--- config.mk ---
export PLATFORM = ihp-sg13g2
export DESIGN_NAME = io_hub
export DESIGN_NICKNAME = d
export VERILOG_FILES = /design/src/rtl/io_hub_pkg.sv /design/src/rtl/io_hub_sw_debounce.sv /design/src/rtl/io_hub.sv
export SDC_FILE = /design/constraint.sdc
export NUM_CORES = 1
export LEC_CHECK = 0
export ABC_AREA = 1
export ABC_CLOCK_PERIOD_IN_PS = 1300
export BUFFER_PORTS_ARGS = -buffer_cell sg13g2_buf_2
export CORE_MARGIN = 20
export CORE_UTILIZATION = 50
export DETAILED_ROUTE_END_ITERATION = 16
export PLACE_DENSITY = 0.84
export SLEW_MARGIN = 20
export SYNTH_ARGS = -nofsm -noshare
export SYNTH_HDL_FRONTEND = slang
export SYNTH_SLANG_ARGS = --single-unit
--- constraint.sdc ---
create_clock -name clk -period 1.3 [get_ports clk]
set_input_delay 0.13 -clock clk [delete_from_list [all_inputs] [get_ports clk]]
set_output_delay 0.13 -clock clk [all_outputs]
set_load 0.02 [all_outputs]
--- src/rtl/io_hub_pkg.sv ---
// Shared constants and helpers for the memory-mapped IO hub.
package io_hub_pkg;

  localparam logic [4:0] OFF_LED     = 5'h00;
  localparam logic [4:0] OFF_SW      = 5'h04;
  localparam logic [4:0] OFF_SEGVAL  = 5'h08;
  localparam logic [4:0] OFF_SEGCTRL = 5'h0C;
  localparam logic [4:0] OFF_EVT     = 5'h10;

  localparam int LZS_BIT = 16;

  // Map a hex nibble to its seven-segment pattern {dp,g..a}, decimal point off.
  function automatic logic [7:0] hex2seg(input logic [3:0] nibble);
    case (nibble)
      4'h0:    hex2seg = 8'h3F;
      4'h1:    hex2seg = 8'h06;
      4'h2:    hex2seg = 8'h5B;
      4'h3:    hex2seg = 8'h4F;
      4'h4:    hex2seg = 8'h66;
      4'h5:    hex2seg = 8'h6D;
      4'h6:    hex2seg = 8'h7D;
      4'h7:    hex2seg = 8'h07;
      4'h8:    hex2seg = 8'h7F;
      4'h9:    hex2seg = 8'h6F;
      4'hA:    hex2seg = 8'h77;
      4'hB:    hex2seg = 8'h7C;
      4'hC:    hex2seg = 8'h39;
      4'hD:    hex2seg = 8'h5E;
      4'hE:    hex2seg = 8'h79;
      default: hex2seg = 8'h71;
    endcase
  endfunction

endpackage

--- src/rtl/io_hub_sw_debounce.sv ---
// Switch conditioning: two-flop synchroniser followed by a per-bit
// stability counter that only accepts a change once it has held steady.
module sw_debounce
  import io_hub_pkg::*;
#(
  parameter int W            = 16,
  parameter int DEBOUNCE_CYC = 20
) (
  input  logic         clk,
  input  logic         rst,
  input  logic [W-1:0] switch_i,
  output logic [W-1:0] sw_stable_o
);

  localparam int CW = (DEBOUNCE_CYC > 1) ? $clog2(DEBOUNCE_CYC) : 1;

  logic [W-1:0]  sync1_q;
  logic [W-1:0]  sync2_q;
  logic [W-1:0]  stable_q;
  logic [W-1:0]  stable_d;
  logic [CW-1:0] cnt_q [W];
  logic [CW-1:0] cnt_d [W];

  // Count consecutive cycles the synchronised input disagrees with the accepted value.
  always_comb begin
    stable_d = stable_q;
    for (int i = 0; i < W; i++) begin
      cnt_d[i] = '0;
      if (sync2_q[i] != stable_q[i]) begin
        if (cnt_q[i] == CW'(DEBOUNCE_CYC - 1)) begin
          stable_d[i] = sync2_q[i];
        end else begin
          cnt_d[i] = cnt_q[i] + CW'(1);
        end
      end
    end
  end

  // Synchroniser flops, counters and accepted switch state.
  always_ff @(posedge clk) begin
    if (rst) begin
      sync1_q  <= '0;
      sync2_q  <= '0;
      stable_q <= '0;
      for (int i = 0; i < W; i++) begin
        cnt_q[i] <= '0;
      end
    end else begin
      sync1_q  <= switch_i;
      sync2_q  <= sync1_q;
      stable_q <= stable_d;
      for (int i = 0; i < W; i++) begin
        cnt_q[i] <= cnt_d[i];
      end
    end
  end

  assign sw_stable_o = stable_q;

endmodule

--- src/rtl/io_hub.sv ---
// Memory-mapped IO hub: LED latch, debounced switches with sticky
// rising-edge flags, and a scanning two-bank hex display.
module io_hub
  import io_hub_pkg::*;
#(
  parameter int                ADDR_W       = 32,
  parameter logic [ADDR_W-1:0] BASE_ADDR    = ADDR_W'(32'hFFFF_FC00),
  parameter int                SW_W         = 16,
  parameter int                LED_W        = 16,
  parameter int                DIGITS       = 8,
  parameter int                SCAN_DIV     = 100000,
  parameter int                DEBOUNCE_CYC = 20
) (
  input  logic              clk,
  input  logic              rst,
  input  logic              io_rd,
  input  logic              io_wr,
  input  logic [ADDR_W-1:0] addr,
  input  logic [31:0]       wdata,
  output logic [31:0]       rdata,
  input  logic [SW_W-1:0]   switch_in,
  output logic [LED_W-1:0]  led_out,
  output logic [7:0]        seg_data,
  output logic [7:0]        seg_data2,
  output logic [DIGITS-1:0] seg_cs
);

  localparam int IW = (DIGITS > 1) ? $clog2(DIGITS) : 1;
  localparam int DW = (SCAN_DIV > 1) ? $clog2(SCAN_DIV) : 1;

  logic                  hit;
  logic [4:0]            offset;
  logic                  wrLed;
  logic                  wrSegVal;
  logic                  wrSegCtrl;
  logic                  wrEvt;
  logic                  unusedAddrBits;

  logic [LED_W-1:0]      ledReg_q;
  logic [4*DIGITS-1:0]   segVal_q;
  logic [DIGITS-1:0]     blankMask_q;
  logic                  lzs_q;

  logic [SW_W-1:0]       swStable;
  logic [SW_W-1:0]       swPrev_q;
  logic [SW_W-1:0]       swEvt_q;
  logic [SW_W-1:0]       swEvt_d;

  logic [31:0]           rdataW;

  logic [DW-1:0]         divCnt_q;
  logic [DW-1:0]         divCnt_d;
  logic [IW-1:0]         idx_q;
  logic [IW-1:0]         idx_d;

  logic [3:0]            curNibble;
  logic                  maskBit;
  logic                  upperZero;
  logic                  blank;
  logic                  lowBank;
  logic [DIGITS-1:0]     segCs_q;
  logic [DIGITS-1:0]     segCs_d;
  logic [7:0]            segData_q;
  logic [7:0]            segData_d;
  logic [7:0]            segData2_q;
  logic [7:0]            segData2_d;

  assign hit       = (addr[ADDR_W-1:8] == BASE_ADDR[ADDR_W-1:8]);
  assign offset    = addr[4:0];
  assign wrLed     = io_wr && hit && (offset == OFF_LED);
  assign wrSegVal  = io_wr && hit && (offset == OFF_SEGVAL);
  assign wrSegCtrl = io_wr && hit && (offset == OFF_SEGCTRL);
  assign wrEvt     = io_wr && hit && (offset == OFF_EVT);

  assign unusedAddrBits = ^addr[7:5];

  sw_debounce #(
    .W            (SW_W),
    .DEBOUNCE_CYC (DEBOUNCE_CYC)
  ) u_debounce (
    .clk         (clk),
    .rst         (rst),
    .switch_i    (switch_in),
    .sw_stable_o (swStable)
  );

  // Sticky rising-edge flags; a new edge outranks a same-cycle clear.
  always_comb begin
    swEvt_d = swEvt_q;
    if (wrEvt) begin
      swEvt_d = swEvt_d & ~wdata[SW_W-1:0];
    end
    swEvt_d = swEvt_d | (swStable & ~swPrev_q);
  end

  // Software-visible registers and edge history.
  always_ff @(posedge clk) begin
    if (rst) begin
      ledReg_q    <= '0;
      segVal_q    <= '0;
      blankMask_q <= '0;
      lzs_q       <= 1'b0;
      swPrev_q    <= '0;
      swEvt_q     <= '0;
    end else begin
      if (wrLed) begin
        ledReg_q <= wdata[LED_W-1:0];
      end
      if (wrSegVal) begin
        segVal_q <= wdata[4*DIGITS-1:0];
      end
      if (wrSegCtrl) begin
        blankMask_q <= wdata[DIGITS-1:0];
        lzs_q       <= wdata[LZS_BIT];
      end
      swPrev_q <= swStable;
      swEvt_q  <= swEvt_d;
    end
  end

  // Zero-wait-state load mux; anything not a mapped hit reads as zero.
  always_comb begin
    rdataW = '0;
    if (io_rd && hit) begin
      case (offset)
        OFF_LED:     rdataW[LED_W-1:0] = ledReg_q;
        OFF_SW:      rdataW[SW_W-1:0] = swStable;
        OFF_SEGVAL:  rdataW[4*DIGITS-1:0] = segVal_q;
        OFF_SEGCTRL: begin
          rdataW[DIGITS-1:0] = blankMask_q;
          rdataW[LZS_BIT]    = lzs_q;
        end
        OFF_EVT:     rdataW[SW_W-1:0] = swEvt_q;
        default:     rdataW = '0;
      endcase
    end
  end

  assign rdata = rdataW;

  // Scan timing: hold each digit for SCAN_DIV cycles, then step to the next.
  always_comb begin
    divCnt_d = divCnt_q + DW'(1);
    idx_d    = idx_q;
    if (divCnt_q == DW'(SCAN_DIV - 1)) begin
      divCnt_d = '0;
      idx_d    = (idx_q == IW'(DIGITS - 1)) ? '0 : idx_q + IW'(1);
    end
  end

  // Pick the current digit, decide blanking and steer it to the right bank.
  always_comb begin
    curNibble = '0;
    maskBit   = 1'b0;
    upperZero = 1'b1;
    for (int i = 0; i < DIGITS; i++) begin
      if (IW'(i) == idx_q) begin
        curNibble = segVal_q[4*i +: 4];
        maskBit   = blankMask_q[i];
      end
      if ((IW'(i) >= idx_q) && (segVal_q[4*i +: 4] != 4'h0)) begin
        upperZero = 1'b0;
      end
    end
    blank      = maskBit || (lzs_q && (idx_q != '0) && upperZero);
    lowBank    = (idx_q < IW'(DIGITS / 2));
    segCs_d    = blank ? '0 : (DIGITS'(1) << idx_q);
    segData_d  = (!blank && lowBank)  ? hex2seg(curNibble) : 8'h00;
    segData2_d = (!blank && !lowBank) ? hex2seg(curNibble) : 8'h00;
  end

  // Scan counters and registered display drive.
  always_ff @(posedge clk) begin
    if (rst) begin
      divCnt_q   <= '0;
      idx_q      <= '0;
      segCs_q    <= '0;
      segData_q  <= '0;
      segData2_q <= '0;
    end else begin
      divCnt_q   <= divCnt_d;
      idx_q      <= idx_d;
      segCs_q    <= segCs_d;
      segData_q  <= segData_d;
      segData2_q <= segData2_d;
    end
  end

  assign led_out   = rst ? '0 : ledReg_q;
  assign seg_cs    = rst ? '0 : segCs_q;
  assign seg_data  = rst ? '0 : segData_q;
  assign seg_data2 = rst ? '0 : segData2_q;

endmodule
## After elaboration in Yosys (flattened, before gate mapping)

Memory sizes are Yosys's and may differ from the RTL's. A register that Yosys moved wholly into a read port is not among the register bits.
Cells that the tools add are included.

| cells by class | value |
|---|---|
| shifts and indexed selects | 1 |
| $add $sub $neg | 18 |
| muxes and demuxes | 86 |
| order comparisons | 8 |
| eq/ne operators | 46 |
| bitwise gates (word level) | 23 |
| reduce and logical (&&, ||, !) cells | 51 |

Operator list:

| cell | number |
|---|---|
| $mux W5 | 48 |
| $eq A5 B5 Y1 const B | 17 |
| $add A5 B1 Y5 const B | 16 |
| $pmux W8 S5 | 1 |
| $and A16 B16 Y16 | 2 |
| $mux W16 | 2 |
| $mux W32 | 1 |
| $mux W4 | 8 |
| $not A16 Y16 | 2 |
| $pmux W8 S4 | 1 |
| $reduce_and A2 Y1 | 16 |
| $reduce_bool A4 Y1 | 8 |
| $eq A24 B24 Y1 const B | 1 |
| $mux W8 | 3 |
| $mux W1 | 19 |
| $add A17 B1 Y17 const B | 1 |
| $eq A17 B17 Y1 const B | 1 |
| $logic_and A1 B1 Y1 | 17 |
| $ne A1 B1 Y1 | 16 |
| $or A1 B1 Y1 | 16 |
| $or A16 B16 Y16 | 1 |
| $mux W15 | 1 |
| $eq A3 B3 Y1 const A | 4 |
| $eq A5 B4 Y1 const B | 2 |
| 19 further kinds | 29 |

| storage, ports and cells | value |
|---|---|
| memories kept | 3 |
| logic and storage cells | 265 |
| memory bits (read-only) | 224 |
| output and inout bits | 72 |
| RAM bits | 80 |
| flip-flop bits (word level) | 181 |

Memory list:

| memory | words | bits a word | read ports | clocked after Yosys merged registers in | wr ports | line | RTL |
|---|---|---|---|---|---|---|---|
| (name not given) | 16 | 7 | 1 | 1 | 0 | io_hub_pkg.sv:14 | `case (nibble)` |
| (name not given) | 16 | 7 | 1 | 1 | 0 | io_hub_pkg.sv:14 |  |
| u_debounce.cnt_q | 16 | 5 | 16 | 0 | 16 | io_hub_sw_debounce.sv:21 | `logic [CW-1:0] cnt_q [W];` |

## Depth between registers and ports, before layout

Gate-level depths: netlist (run 1).

| logic depth | value |
|---|---|
| word-level depth | 16 |
| gate-level depth with buffers | 15 |
| gate-level depth less buffers | 15 |

## Cells and area by module

From an unflattened synthesis (run 1), not the netlist that was laid out.

| second synthesis, totals | value |
|---|---|
| cell total of the unflattened synthesis | 1384 |
| area, all modules | 22620.9 µm² |

By module, submodules not included:

| module | cells an instance | area each (µm²) | times used | sequential area each (µm²) |
|---|---|---|---|---|
| io_hub | 791 | 11946.8 | 1 | 6417.5 |
| sw_debounce | 593 | 10674.1 | 1 | 6270.6 |

## Worst setup path after synthesis (run 1)

OpenSTA, ideal clock, no wires.

| timing path | value |
|---|---|
| kind | register to register |
| start | register divCnt_q[0] |
| end | register divCnt_q[16] |
| library setup time | 0.119 ns |
| stages on the path, launching flop included | 10 |
| arrival time | 1.235 ns |
| period minus slack after synthesis | 1.354 ns |
| buffers on the path | 0 |
| data required time | 1.181 ns |
| path slack | -0.054 ns |
| cell sequence | dfrbpq_1 -> nand2_2 -> nor3_2 -> nand4_1 -> nor3_2 -> nand4_1 -> nor3_2 -> nand2_2 -> nand2b_2 -> nor2b_2 |

| between the ends | value |
|---|---|
| word-level cells in the longest chain between the ends | 2 |
| elaborated cells between the ends (all ways) | 3 |
| those cells by class | 1 x add/sub; 1 x eq/ne; 1 x reduce/logical |

Ends and longest elaborated chain:

| element | line | RTL |
|---|---|---|
| start: declaration | io_hub.sv:51 | `logic [DW-1:0] divCnt_q;` |
| start signal: assignment | io_hub.sv:181 | `divCnt_q <= divCnt_d;` |
| parallel branches: the longest is 2 deep, another holds $add A17 B1 Y17 | -- |  |

Several ways; the timed one is not identified.
A chain may end at the register's enable or synchronous reset.

## Worst setup path in the final report (run 1)

| timing path | value |
|---|---|
| start | register idx_q[1] |
| end | register segData_q[1] |

| between the ends | value |
|---|---|
| word-level cells in the longest chain between the ends | 16 |
| elaborated cells between the ends (all ways) | 55 |
| those cells by class | 8 x order compare; 7 x eq/ne; 24 x mux; 1 x bitwise; 15 x reduce/logical |

Ends and longest elaborated chain:

| element | line | RTL |
|---|---|---|
| start: declaration | io_hub.sv:53 | `logic [IW-1:0] idx_q;` |
| start signal: assignment | io_hub.sv:182 | `idx_q <= idx_d;` |
| $ge A1 B3 Y1 | io_hub.sv:161 | `if ((IW'(i) >= idx_q) && (segVal_q[4*i +: 4] != 4'h0)) begin` |
| $logic_and A1 B1 Y1 | io_hub.sv:161 |  |
| $mux W1 (8 in a row) | io_hub.sv:161 |  |
| $logic_and A1 B1 Y1 | io_hub.sv:165 | `blank = maskBit \|\| (lzs_q && (idx_q != '0) && upperZero);` |
| $logic_or A1 B1 Y1 | io_hub.sv:165 |  |
| $logic_not A1 Y1 | io_hub.sv:168 | `segData_d = (!blank && lowBank) ? hex2seg(curNibble) : 8'h00;` |
| $logic_and A1 B1 Y1 | io_hub.sv:168 |  |
| $not A1 Y1 (no source line) | -- |  |
| $reduce_or A2 Y1 (no source line) | -- |  |
| end: declaration | io_hub.sv:63 | `logic [7:0] segData_q;` |

Parallel ways exist; a longest one is shown, timed or not.

==> results of run 1 <==
## metal layers
layer,GRT usage (%),share of wire (%),vias up
Metal3,13.1,38,463
Metal2,26.2,55,4841
Metal4,0.632,7.6,2
Metal1,-,-,5589
Metal5,0,0.045,-
## power by group
part | total (µW) | internal, µW | switching, µW
Sequential | 10900 | 10900 | 22.3
Combinational | 494 | 198 | 295
Clock | 7470 | 5070 | 2400
## final cells by class
class                           count  area share (%)
Multi-Input combinational cell    840            26.8
Sequential cell                   259            43.3
Timing Repair Buffer              384            13.0
Tie cell                          261            6.46
Clock buffer                       50            7.07
Inverter                          172            3.29
## worst max-delay path, cell delays in order, from the launching register on
cell and delay (ps):
dfrbpq_2 210, inv_4 40, nand2_2 50, buf_1 80
nor2_2 60, buf_1 80, a21oi_1 80, nand3_1 130
nor4_2 200, buf_2 170, a21oi_2 70, a22oi_1 150
nor2_1 70
## final timing paths
kind              slack (ps)  cells after the start                    end                   from
hold / removal            20                      3           segVal_q[23]              wdata[23]
hold reg to reg          260                      1  u_debounce.sync2_q[6]  u_debounce.sync1_q[6]
setup / recovery        -200                     12           segData_q[1]               idx_q[1]
setup reg to reg        -200                     12           segData_q[1]               idx_q[1]
## what timing repair did
item	in CTS	in global routing
endpoints found under the setup margin	37	59
hold buffers	27	0
pin swaps	24	29
endpoints found under the hold margin	27	0
resized for setup	54	68
setup buffers	28	19
## cells by family after synthesis
kind of cell           synth area share [%]
AND/OR/NAND/NOR                        19.8
AO/OA/AOI/OAI                          14.4
flip-flops                             58.7
buffers and inverters                  6.69
XOR/XNOR                              0.470
other                                0.0671
## sequential cells by signal, summed over array words and instances (netlist names)
| register | count |
|---|---|
| u_debounce.sync2_q | 16 |
| divCnt_q | 17 |
| blankMask_q | 8 |
| swPrev_q | 16 |
| segCs_q | 8 |
| swEvt_q | 16 |
| u_debounce.sw_stable_o | 16 |
| segData_q | 7 |
| u_debounce.cnt_q | 80 |
| lzs_q | 1 |
| ledReg_q | 16 |
| u_debounce.sync1_q | 16 |
| segVal_q | 32 |
| idx_q | 3 |
| segData2_q | 7 |
## metrics by stage
stage,worst slack [ps],cell area (µm²),hold WS (ps)
after floorplan,-47.1,23500,220
after global routing,-230,29300,3.07
final,-196,29300,22.8
after global placement,-79.0,25900,248
after CTS,-27.5,28800,2.00
after detailed placement,-123,25900,252
## placed cells by master, fill, tap and decap left out, drive strengths merged
cell type / instances
a22oi: 37
nor3: 84
nand2: 121
o21ai: 111
buf: 407
a21oi: 157
nand3b: 6
a21o: 17
xnor2: 1
nand3: 8
dfrbpq: 259
nand2b: 30
tielo: 2
nor2b: 96
inv: 172
xor2: 6
and2: 3
nor2: 132
nand4: 14
nor4: 10
tiehi: 259
and3: 3
dlygate4sd3: 27
a221oi: 4
==> summary.txt, run 1 <==
Floorplanning
  – IO Pins: 156
  – Taps Inserted: 0
  – Area of the die: 0.0615 mm²
  – Die Y: 248 µm
  – Site Rows: 54
  – Core area: 0.0423 mm²
  – Initial Util: 51.1%
  – Die width: 248 µm

Yosys
  – FF+latch count, synth: 259
  – Syn Area/Cell: 16.1 µm²
  – Register area share after synthesis: 58.7%
  – Syn Std Cell Area: 0.0216 mm²
  – Synth Flop Type: dfrbpq_1
  – Yosys cell types: 30
  – Largest area contributor in the netlist: dfrbpq_1
  – Area fraction of the dominant cell type after synthesis: 58.7%
  – Most frequent cell after synthesis: dfrbpq_1
  – Yosys warns: 1
  – Top cells by area, synth: dfrbpq_1 59%, a21oi_1 6.6%, o21ai_1 4.7%
  – Post-synth top cells: 259 x dfrbpq_1, 170 x inv_1, 157 x a21oi_1, 132 x nor2_1, 119 x nand2_1
  – Synthesized instance count: 1,342

CTS
  – Clock latency on the worst-skew pair: 300 ps
  – CTS H-tree depth: 3
  – CTS root buf: buf_8
  – Num CTS Buffers: 42
  – CTS tree: done
  – Sink Count: 259
  – Reg clk slew, reported paths: 30 ps
  – Deepest clock path buffer count: 3

Critical path
  – Crit Path Class: flip-flop to flip-flop
  – CP max FO: 6
  – Worst EP arrival: 1680 ps
  – Critical path endpoint category: flip-flop
  – Crit start category: flip-flop
  – WP data required: 1480 ps

STA
  – Setup ws final: -196 ps
  – Worst Skew: 4.55 ps
  – Final Hold Viols: 0
  – Pins over their fanout limit: 0
  – Setup Total Neg Slack: -2640 ps
  – Final Cycle Share: 115%
  – Pins Over Slew Limit: 0
  – Max-Slew Margin vs Limit: 89.9%
  – Tightest Pin Transition: 252 ps
  – Fmax: 0.669 GHz
  – Final setup fails: 25
  – Fin crit period: 1500 ps
  – RSZ-0062 raised after global routing: yes

Detailed routing
  – Number of vias per cell: 5.54
  – Wirelength per Cell: 23.7 µm
  – Routed Antenna Nets: 0
  – DRC Markers: 0
  – Metal3 Wirelength: 17,500 µm
  – Vias: 10,900
  – Initial DRC count: 807
  – WL Metal4: 3550 µm
  – WL Metal2: 25,500 µm
  – DRT Pass-1 Iters: 4
  – Drt total wl: 46,600 µm

Global routing
  – Vias in the first global route: 10,400
  – Pin count of the biggest net entering global routing: 9
  – Total GRT Usage: 9.59%
  – Initial antenna violation count: 0
  – First-pass GRT wire length: 70,200 µm
  – Global route total overflow: 0

Power
  – Cell leakage power: 1.03 µW
  – Worst VDD drop: 6850 µV
  – Pwr Density: 643 mW/mm²
  – Overall power: 18,900 µW

Finish
  – Finished Layout Cells: 1,966
  – Layout Nets: 2,044
  – Area growth syn-to-layout: 35.5%
  – Core Util, Final: 69.2%
  – Ant. Diodes: 0
  – Layout cell share with drive strength beyond 1: 18.6%
  – Register Area: 0.0127 mm²
  – Fill cell count: 1,872
  – Area of the multi-input gates: 0.00787 mm²

Outcome
  – Failing checks: negative setup slack
  – Status: finished, violations left

Place
  – GP Congestion: 0.556
  – Placed insts: 1,846
  – Buffers on Ports: 150
  – DP HPWL: 34,800 µm

Worst hold path
  – HP Class: primary input to flip-flop

Job
  – Max-Cap Viols: 0
Power figures use the tool's default switching activity.
==> run 2: changes to the inputs <==
--- a/config.mk
+++ b/config.mk
@@ -8,10 +8,12 @@
 export ABC_AREA = 1
 export ABC_CLOCK_PERIOD_IN_PS = 1300
 export BUFFER_PORTS_ARGS = -buffer_cell sg13g2_buf_2
+export CELL_PAD_IN_SITES_DETAIL_PLACEMENT = 1
+export CELL_PAD_IN_SITES_GLOBAL_PLACEMENT = 2
 export CORE_MARGIN = 20
-export CORE_UTILIZATION = 50
+export CORE_UTILIZATION = 35
 export DETAILED_ROUTE_END_ITERATION = 16
-export PLACE_DENSITY = 0.84
+export PLACE_DENSITY = 0.88
 export SLEW_MARGIN = 20
 export SYNTH_ARGS = -nofsm -noshare
 export SYNTH_HDL_FRONTEND = slang
==> run 2 against run 1 <==
The flow still finishes with violations (negative setup slack). Critical path depth is 1 higher. Clock skew is 7.1 ps higher. Global-route usage is 1.9 points lower. Critical path type unchanged. Fmax is 2.4% higher. Highest routed layer is now Metal4.
==> summary.txt, run 2 (same netlist as run 1, synthesis figures left out) <==
Outcome
  – Status: finished, violations left
  – Failing checks: negative setup slack

Finish
  – Register Area: 0.0127 mm² (about the same)
  – Layout cell share with drive strength beyond 1: 20.3% (+1.7 points)
  – Commonest cells after routing, fill and taps aside: 259 x tiehi, 252 x dfrbpq_1, 179 x buf_2
  – Largest regs: u_debounce.cnt_q: 80 flops, segVal_q: 32 flops, divCnt_q: 17 flops
  – Area growth syn-to-layout: 38.9%
  – Finished Layout Cells: 1,995 (+1.5%)
  – Max reg flops: 80 (unchanged)
  – Layout Nets: 2,073 (+1.4%)
  – Most flop-heavy register: u_debounce.cnt_q
  – Core Util, Final: 49.3% (-20 points)
  – Ant. Diodes: 0 (unchanged)
  – Most common cell after layout, fill and taps aside: tiehi
  – Fill cell count: 4,164 (+120%)
  – Area of the multi-input gates: 0.00794 mm² (+0.95%)

Worst hold path
  – HP Class: primary input to flip-flop
  – Hold Path Origin: wdata[27]
  – Endpoint, Worst Hold: segVal_q[27]
  – Hold Path Depth: 3 (unchanged)

Detailed routing
  – Vias: 10,600 (-2.9%)
  – Number of vias per cell: 5.30 (-4.3%)
  – DRT Pass-1 Iters: 4 (unchanged)
  – Routed Antenna Nets: 0 (unchanged)
  – DRC Markers: 0 (unchanged)
  – Wirelength per Cell: 25.4 µm (+7.4%)
  – Drt total wl: 50,700 µm (+9.0%)
  – Initial DRC count: 548 (-32%)

Power
  – Worst VDD drop: 14,800 µV (+120%)
  – Cell leakage power: 1.93 µW (+87%)
  – Pwr Density: 630 mW/mm² (-2.0%)

Place
  – Buffers on Ports: 150 (unchanged)
  – Placed insts: 1,865 (+1.0%)
  – GP Congestion: 0.546 (-1.9%)
  – DP HPWL: 39,500 µm (+14%)

Critical path
  – Worst EP arrival: 1650 ps (-30 ps)
  – Crit path largest cell delay: 210 ps (about the same)
  – Worst reg2reg path endpoint: segData_q[5]
  – Crit start category: flip-flop
  – Worst-path cell chain: inv_4 -> buf_8 -> nor3_2 -> buf_1 -> a22oi_1 -> nand4_1 -> buf_4 -> inv_4 -> buf_8 -> nor2_2 -> nand2_2 -> a21oi_2 -> nor2_2
  – Critical path endpoint category: flip-flop
  – CP delay by family, top: simple AND/OR/NAND/NOR gates
  – Cells on worst reg2reg path: 13 (+1)
  – R2R Setup Slk: -160 ps (+40 ps)
  – Critical path buffers and inverters: 6 (+2)
  – Critical path's slowest cell: dfrbpq_2
  – WP data required: 1490 ps (about the same)
  – Crit Path Class: flip-flop to flip-flop
  – CP max FO: 5 (-1)
  – Reg2reg start: idx_q[1]

STA
  – Final Hold Slack: 15.4 ps (-7.41 ps)
  – Tightest Pin Transition: 229 ps (-23.6 ps)
  – Pins over their fanout limit: 0 (unchanged)
  – Final Cycle Share: 112% (-2.7 points)
  – Fmax: 0.685 GHz (+2.4%)
  – Pins Over Slew Limit: 0 (unchanged)
  – Worst Skew: 11.6 ps (+7.06 ps)
  – Fin crit period: 1460 ps (-35.1 ps)
  – Setup ws final: -160 ps (+35.1 ps)
  – Final Hold Viols: 0 (unchanged)
  – RSZ-0062 raised after global routing: yes
  – Max-Slew Margin vs Limit: 90.9% (+0.94 points)
  – Final setup fails: 29 (+16%)

Job
  – Max-Cap Viols: 0 (unchanged)

Global routing
  – Total GRT Usage: 7.71% (-1.9 points)
  – Vias in the first global route: 11,000 (+6.0%)
  – First-pass GRT wire length: 76,200 µm (+8.6%)
  – Pin count of the biggest net entering global routing: 9 (unchanged)
  – Initial antenna violation count: 0 (unchanged)
  – Global route total overflow: 0 (unchanged)

CTS
  – Deepest clock path buffer count: 3 (unchanged)
  – CTS H-tree depth: 3 (unchanged)
  – CTS tree: done
  – CTS root buf: buf_8
  – Clock latency on the worst-skew pair: 310 ps (about the same)
  – Num CTS Buffers: 42 (unchanged)
  – Sink Count: 259 (unchanged)
  – Reg clk slew, reported paths: 30 ps (about the same)

Floorplanning
  – IO Pins: 156 (unchanged)
  – Area of the die: 0.0833 mm² (+35%)
  – Taps Inserted: 0 (unchanged)
  – Die Y: 289 µm (+16%)
  – Site Rows: 65 (+20%)
  – Die width: 289 µm (+16%)
  – Initial Util: 35.5% (-16 points)
  – Core area: 0.0610 mm² (+44%)
==> run 2: changes by cell type in the layout (fill, tap and decap cells not counted), moves of 3 or more <==
cell | previous run | this run
nor3_2 | 19 | 23
buf_16 | 41 | 46
nor3_1 | 65 | 61
inv_1 | 163 | 154
buf_8 | 33 | 45
inv_2 | 6 | 14
dlygate4sd3_1 | 27 | 30
a21oi_2 | 12 | 18
buf_1 | 146 | 153
a21oi_1 | 145 | 139
==> run 2: worst max-delay path by stage <==
| stage | end | slack (ps) | cells after the start | from |
|---|---|---|---|---|
| after floorplan | divCnt_q[16] | -50 | 9 | divCnt_q[1] |
| after global placement | segVal_q[4] | -200 | 10 | addr[21] |
| after detailed placement | segVal_q[4] | -230 | 10 | addr[21] |
| after CTS | segData_q[2] | -50 | 12 | idx_q[2] |
| after global routing | segData_q[5] | -220 | 13 | idx_q[1] |
| final | segData_q[5] | -160 | 13 | idx_q[1] |
==> run 2: cell type report <==
cell class | count | share of cell area, %
Timing Repair Buffer | 413 | 14.8
Sequential cell | 259 | 42.3
Clock buffer | 50 | 6.90
Tie cell | 261 | 6.31
Inverter | 172 | 3.27
Multi-Input combinational cell | 840 | 26.4
==> run 2: through the flow <==
step / setup TNS, ps / worst slack [ps] / instance area, µm² / total power (µW)
2_1_floorplan: -55.4 / -47.1 / 23500 / 11200
3_3_place_gp: -12280 / -201 / 26000 / 11400
3_5_place_dp: -14820 / -230 / 26000 / 11400
4_1_cts: -412 / -46.8 / 29100 / 19000
5_1_grt: -5920 / -221 / 30000 / 19400
6_report: -1890 / -160 / 30000 / 18900
==> run 2: layer usage <==
| layer | vias up | wire length [µm] | global-route usage (%) |
|---|---|---|---|
| Metal5 | - | 0 | 0 |
| Metal4 | 0 | 1130 | 0.318 |
| Metal3 | 167 | 20400 | 11.4 |
| Metal2 | 4747 | 29200 | 20.0 |
| Metal1 | 5667 | - | - |
==> run 2: what timing repair did <==
item | in CTS | in global routing
endpoints found under the setup margin | 54 | 92
hold buffers | 28 | 2
gates cloned | 0 | 0
setup buffers | 38 | 25
hold endpoints to repair | 28 | 2
resized for setup | 71 | 104
pin swaps | 18 | 30
==> run 2: where the power goes <==
group          switching [µW]  internal [µW]
combinational             303            213
clock                    2460           5070
sequential               23.0          10900
==> run 2: worst min-delay path, cell delays in order <==
cell	delay, ps
buf_2	60
inv_1	50
a21oi_1	60
